===== config.mk =====
export PLATFORM = ihp-sg13g2
export DESIGN_NAME = regfile_dump_reader
export DESIGN_NICKNAME = d
export VERILOG_FILES = /design/src/rtl/regfile_dump_pkg.sv /design/src/rtl/regfile_dump_reader.sv
export SDC_FILE = /design/constraint.sdc
export NUM_CORES = 1
export LEC_CHECK = 0
export ABC_AREA = 1
export BUFFER_PORTS_ARGS = -buffer_cell sg13g2_buf_4
export CAP_MARGIN = 20
export CORE_MARGIN = 24
export CORE_UTILIZATION = 45
export CTS_CLUSTER_DIAMETER = 30
export DETAILED_ROUTE_END_ITERATION = 10
export PLACE_DENSITY = 0.85
export SETUP_SLACK_MARGIN = 0.4
export SLEW_MARGIN = 20
export SYNTH_ARGS = -nofsm -noshare
export SYNTH_HDL_FRONTEND = slang
export SYNTH_SLANG_ARGS = --single-unit

===== constraint.sdc =====
create_clock -name CLK -period 1 [get_ports CLK]
set_input_delay 0 -clock CLK [delete_from_list [all_inputs] [get_ports CLK]]
set_output_delay 0 -clock CLK [all_outputs]
set_load 0.05 [all_outputs]

===== src/rtl/regfile_dump_pkg.sv =====
// Shared types for the register-file dump engine: FSM state encoding and first-index constants.
package regfile_dump_pkg;

    typedef enum logic [2:0] {
        IDLE,
        LOAD,
        SEND,
        CSUM,
        FIN
    } dump_state_t;

    localparam int unsigned FIRST_IDX_ALL  = 0;
    localparam int unsigned FIRST_IDX_SKIP = 1;

    function automatic int unsigned first_idx(input bit skip_x0);
        return skip_x0 ? FIRST_IDX_SKIP : FIRST_IDX_ALL;
    endfunction

endpackage


===== src/rtl/regfile_dump_reader.sv =====
// Streams the integer register file out as indexed words on a valid/ready port.
// Define DUMP_CSUM_EN to append an XOR checksum word after the last register.
module regfile_dump_reader
    import regfile_dump_pkg::*;
#(
    parameter int unsigned NREGS   = 32,
    parameter int unsigned ADDR_W  = 5,
    parameter int unsigned DATA_W  = 32,
    parameter int unsigned SKIP_X0 = 0
) (
    input  logic              CLK,
    input  logic              RST_N,
    input  logic              START,
    input  logic              ABORT,
    output logic [ADDR_W-1:0] RF_A,
    input  logic [DATA_W-1:0] RF_RD,
    output logic              OUT_VALID,
    input  logic              OUT_READY,
    output logic [DATA_W-1:0] OUT_DATA,
    output logic [ADDR_W-1:0] OUT_IDX,
    output logic              OUT_LAST,
    output logic              BUSY,
    output logic              DONE
);

    localparam logic [ADDR_W-1:0] IDX_FIRST = ADDR_W'(first_idx(SKIP_X0 != 0));
    localparam logic [ADDR_W-1:0] IDX_LAST  = ADDR_W'(NREGS - 1);

    dump_state_t       state_q, state_d;
    logic [ADDR_W-1:0] idx_q, idx_d;
    logic [DATA_W-1:0] data_q, data_d;
    logic [ADDR_W-1:0] oidx_q, oidx_d;
    logic              valid_q, valid_d;
    logic              last_q, last_d;
`ifdef DUMP_CSUM_EN
    logic [DATA_W-1:0] acc_q, acc_d;
`endif

    always_ff @(posedge CLK) begin
        if (!RST_N) begin
            state_q <= IDLE;
            idx_q   <= '0;
            data_q  <= '0;
            oidx_q  <= '0;
            valid_q <= 1'b0;
            last_q  <= 1'b0;
`ifdef DUMP_CSUM_EN
            acc_q   <= '0;
`endif
        end else begin
            state_q <= state_d;
            idx_q   <= idx_d;
            data_q  <= data_d;
            oidx_q  <= oidx_d;
            valid_q <= valid_d;
            last_q  <= last_d;
`ifdef DUMP_CSUM_EN
            acc_q   <= acc_d;
`endif
        end
    end

    always_comb begin
        state_d = state_q;
        idx_d   = idx_q;
        data_d  = data_q;
        oidx_d  = oidx_q;
        valid_d = valid_q;
        last_d  = last_q;
`ifdef DUMP_CSUM_EN
        acc_d   = acc_q;
`endif
        if (ABORT) begin
            state_d = IDLE;
            valid_d = 1'b0;
            last_d  = 1'b0;
        end else begin
            case (state_q)
                IDLE: begin
                    if (START) begin
                        idx_d   = IDX_FIRST;
`ifdef DUMP_CSUM_EN
                        acc_d   = '0;
`endif
                        state_d = LOAD;
                    end
                end
                LOAD: begin
                    data_d  = RF_RD;
                    oidx_d  = idx_q;
                    valid_d = 1'b1;
`ifdef DUMP_CSUM_EN
                    acc_d   = acc_q ^ RF_RD;
                    last_d  = 1'b0;
`else
                    last_d  = (idx_q == IDX_LAST);
`endif
                    state_d = SEND;
                end
                SEND: begin
                    if (OUT_READY) begin
                        valid_d = 1'b0;
                        if (idx_q == IDX_LAST) begin
`ifdef DUMP_CSUM_EN
                            state_d = CSUM;
`else
                            state_d = FIN;
`endif
                        end else begin
                            idx_d   = idx_q + 1'b1;
                            state_d = LOAD;
                        end
                    end
                end
`ifdef DUMP_CSUM_EN
                // First CSUM cycle loads the checksum word; it then waits for its handshake.
                CSUM: begin
                    if (!valid_q) begin
                        data_d  = acc_q;
                        oidx_d  = '0;
                        last_d  = 1'b1;
                        valid_d = 1'b1;
                    end else if (OUT_READY) begin
                        valid_d = 1'b0;
                        state_d = FIN;
                    end
                end
`endif
                FIN: begin
                    last_d  = 1'b0;
                    state_d = IDLE;
                end
                default: state_d = IDLE;
            endcase
        end
    end

    assign RF_A      = idx_q;
    assign OUT_VALID = valid_q;
    assign OUT_DATA  = data_q;
    assign OUT_IDX   = oidx_q;
    assign OUT_LAST  = last_q;
    assign BUSY      = (state_q != IDLE);
    assign DONE      = (state_q == FIN);

endmodule


======== Word level (Yosys, flattened, before mapping) ========
Cells that the tools add are included.
storage, ports and cells
  bits in registers ....................... 47
  bits of input ports ..................... 37
  output and inout port bits .............. 46
operators by class
  $add $sub $neg .......................... 1
  equality and inequality tests ........... 7
  mux-type cells .......................... 11
  bitwise operators ....................... 2
  reduce and logical (&&, ||, !) cells .... 10
operator list
  operator                                              number
  two-way mux 5 bit                                     3
  case mux 5 bit (2 select lines)                       1
  two-way mux 3 bit                                     3
  case mux 3 bit (3 select lines)                       1
  != test 2 bit (second input constant)                 3
  AND reduction 2 bit                                   3
  nonzero test 2 bit                                    3
  adder 5 x 1 -> 5 bit (second input constant)          1
  equality test 5 bit (second input constant)           1
  AND reduction 5 bit                                   1
  case mux 1 bit (2 select lines)                       2
  equality test 3 x 1 -> 1 bit (second input constant)  1
  equality test 3 x 2 -> 1 bit (second input constant)  1
  equality test 3 bit (second input constant)           1
  logical NOT 3 bit                                     1
  nonzero test 3 bit                                    1
  inverter 1 bit                                        2
  OR reduction 2 bit                                    1
  two-way mux 1 bit                                     1

======== Logic depth before layout (Yosys ltp) ========
  word-level depth ........................ 4
  gate-level depth with buffers ........... 8

======== Worst setup path after synthesis ========
No wires, ideal clock.
  path type ............................... register to register
  start point ............................. register state_q[2]
  end point ............................... register last_q, in the netlist OUT_LAST
  data arrival time ....................... 1.025 ns
  required time ........................... 0.877 ns
  slack ................................... -0.148 ns
  cell stages (with the launch flop) ...... 5
  buffers on the path ..................... 0
  cell sequence ........................... dfrbpq_1 > inv_1 > nor3_1 > nand3b_1 > a21oi_1
on the way
  cells in the longest elaborated chain, start to end .. 2
  elaborated cells between the ends (all ways) .. 4
  those cells by class .................... eq/ne (2); mux (1); reduce/logical (1)
RTL lines
  what                                                                   line                       text
  from (decl)                                                            regfile_dump_reader.sv:29  dump_state_t state_q, state_d;
  from (signal assigned)                                                 regfile_dump_reader.sv:51  state_q <= state_d;
  equality test 3 bit (*)                                                -
  named net DONE                                                         regfile_dump_reader.sv:23  output logic DONE
  case mux 1 bit (2 select lines) or nonzero test 2 bit (tied branches)  -
  to (signal assigned)                                                   regfile_dump_reader.sv:56  last_q <= last_d;
  to (decl)                                                              regfile_dump_reader.sv:34  logic last_q, last_d;
The timed path passes the listed nets; every way through them passes the cells marked *.
A chain may end at the register's enable or synchronous reset.

======== Worst setup path in the final report ========
  start point ............................. register state_q[1]
  end point ............................... register data_q[22], in the netlist OUT_DATA[22]
on the way
  cells in the longest elaborated chain, start to end .. 2
RTL lines
  what                           line                       text
  equality test 3 x 1 -> 1 bit   regfile_dump_reader.sv:78  case (state_q)
  AND reduction 2 bit (no line)  -
  to (signal assigned)           regfile_dump_reader.sv:53  data_q <= data_d;
  to (decl)                      regfile_dump_reader.sv:31  logic [DATA_W-1:0] data_q, data_d;
Every way passes these cells.

==> out/summary.txt <==
status - finished with violations
failing checks - negative setup slack
worst skew pair latency - 0.23 ns
final wirelength - 13.3 mm
routed length per placed instance - 28.7 µm
area added between synthesis and finish - 89.5%
Rows - 23
non-filler cells, final - 464
register area - 2340 µm²
multi-input combinational cell area - 1240 µm²
Die Y - 140 µm
first-pass GRT wire length - 16.3 mm
max-cap viol count - 0
hold path startpoint - RST_N
H-tree depth - 3
RR Startpoint - state_q[1]
Tap Count - 0
Crit Path Category - flip-flop to flip-flop
gr ovfl total - 0
CP endpoint kind - flip-flop
Least-Margin Pin Slew - 0.174 ns
number of global-route vias before repair - 2334
Yosys top cell area share - 0.600
Period minus WS final - 1.05 ns
f_max - 0.955 GHz
Antenna Nets Post-Route - 0
startpoint types - flip-flop
Horiz. Die Dim - 140 µm
setup ws final - -0.0469 ns
# fillers - 203
drt pass-1 iters - 4
top_reg_cell synth - dfrbpq_1
Post-Synthesis Cell Area - 3840 µm²
CTS tree - built
Nets - 496
gpl congestion - 0.534
Hold Worst Slack - 0.0385 ns
initial antenna violation count - 0
Cells after Synth - 234
dpl cell area - 5500 µm²
#FFs+latches synth - 47
crit path launch - state_q[1]
maximum VDD drop - 4610 µV
ANT cells - 0
area of the die - 19700 µm²
core area - 8010 µm²
CTS Buf Count - 9
fin. max-slew vios - 0
Fin Clk Skew - 0.00823 ns
Seq/Total Area, Yosys - 0.600
synth cell count leaders - inv_1, dfrbpq_1, a21oi_1
hpwl dp - 7.46 mm
Post-Layout Inst Area - 7270 µm²
largest net degree at the start of global routing - 9
clk buf depth - 2
Post-Route Setup TNS - -0.234 ns
crit share post-route - 1.05
fraction of layout cells with a size suffix above 1 - 0.349
relative max-transition margin - 0.931
gr usage total - 0.0764
Root Driver - buf_4
Cell variety after synth - 22
I/O pin count - 83
final setup violating endpoints - 10
starting density of the core - 0.479
largest area contributor in the netlist - dfrbpq_1
final hold viol count - 0
largest cells by area after synthesis - dfrbpq_1, a21oi_1, o21ai_1
via count - 2483
RSZ-0062 raised after global routing - true
WP data arrival - 1.16 ns
total of warnings raised by yosys - 1
CP max FO - 8
Mean Syn Cell Area - 16.4 µm²
cell area power density - 574 nW/µm²
max-fanout violation count - 0
First DRT Iteration DRCs - 222
Via density - 5.35
clk slew on worst S/H paths - 0.06 ns
Post-Place Cells - 378
most frequent cell after synthesis - inv_1
hold crit path type - primary input to flip-flop
port buffer count - 82
clock net sink count - 47
DRC - 0
WP data required - 1.11 ns
leakage power - 144 nW
-- metal layers --
metal | global-route usage | routed length, µm | up-vias
Metal1 | - | - | 1202
Metal2 | 0.219 | 7840 | 1180
Metal3 | 0.101 | 4650 | 101
Metal4 | 0 | 806 | 0
Metal5 | 0 | 0 | -
-- metrics by stage --
stage,utilization,setup slack (ns),power [W]
4_1_cts,0.816,0.0670,0.00403
3_3_place_gp,0.687,0.0771,0.00308
2_1_floorplan,-,0.0835,0.00291
5_1_grt,0.907,-0.156,0.00428
6_report,0.907,-0.0469,0.00417
3_5_place_dp,0.687,0.0350,0.00310
-- critical path, cell delays in order (launching register included) --
cell and delay, ns:
dfrbpq_2 0.21, nor2_2 0.07, nand2_2 0.07, or2_1 0.14
buf_8 0.11, buf_8 0.09, o21ai_1 0.14, a21oi_1 0.09
-- state kept, by name, summed over array words and instances, names as in the netlist --
| name | flops |
|---|---|
| OUT_LAST | 1 |
| RF_A | 5 |
| OUT_VALID | 1 |
| OUT_DATA | 32 |
| OUT_IDX | 5 |
| state_q | 3 |
-- cell type report --
type                            count  area share
Timing Repair Buffer              180       0.398
Sequential cell                    47       0.321
Multi-Input combinational cell    125       0.171
Tie cell                           47      0.0469
Inverter                           49      0.0377
Clock buffer                       15      0.0240
Clock inverter                      1    0.000749
-- placed cells by master, fill, tap and decap left out, types with 2 or more instances in the layout --
cell type	instances
nor3_2	6
buf_8	49
a21oi_1	35
nor2_2	3
o21ai_1	38
nor2_1	5
dlygate4sd3_1	33
nor2b_1	2
nand3_1	7
buf_4	53
nand2_2	6
tiehi	47
buf_2	10
buf_16	4
nand2_1	5
buf_1	46
a21oi_2	10
dfrbpq_2	18
dfrbpq_1	29
inv_1	48
nor3_1	2
-- repair_timing --
action	4_1_cts	5_1_grt
endpoints found under the setup margin	52	89
resized for setup	34	77
setup buffers	21	16
hold endpoints to repair	31	1
hold buffers	32	1
pin swaps	18	21
-- cells by family (layout without fill, tap and decap cells) --
family / count (synthesis) / count (layout) / share of synthesized area
compound gates: 83 / 83 / 0.196
xor+xnor: 1 / 1 / 0.00378
buf+inv: 61 / 245 / 0.101
flops: 47 / 47 / 0.600
other cells: 1 / 47 / 0.00189
simple gates: 41 / 41 / 0.0969
-- power breakdown --
part / total (W) / internal, W / switching (W)
combinational: 0.000649 / 0.000334 / 0.000314
clock: 0.000864 / 0.000402 / 0.000462
sequential: 0.00266 / 0.00262 / 0.0000363
-- final timing paths --
path / end / slack, ns / depth (start not counted)
max reg2reg: OUT_DATA[22] / -0.05 / 7
max: OUT_DATA[22] / -0.05 / 7
min reg2reg: OUT_DATA[0] / 0.31 / 2
min: RF_A[1] / 0.04 / 3
Power figures use the tool's default switching activity.
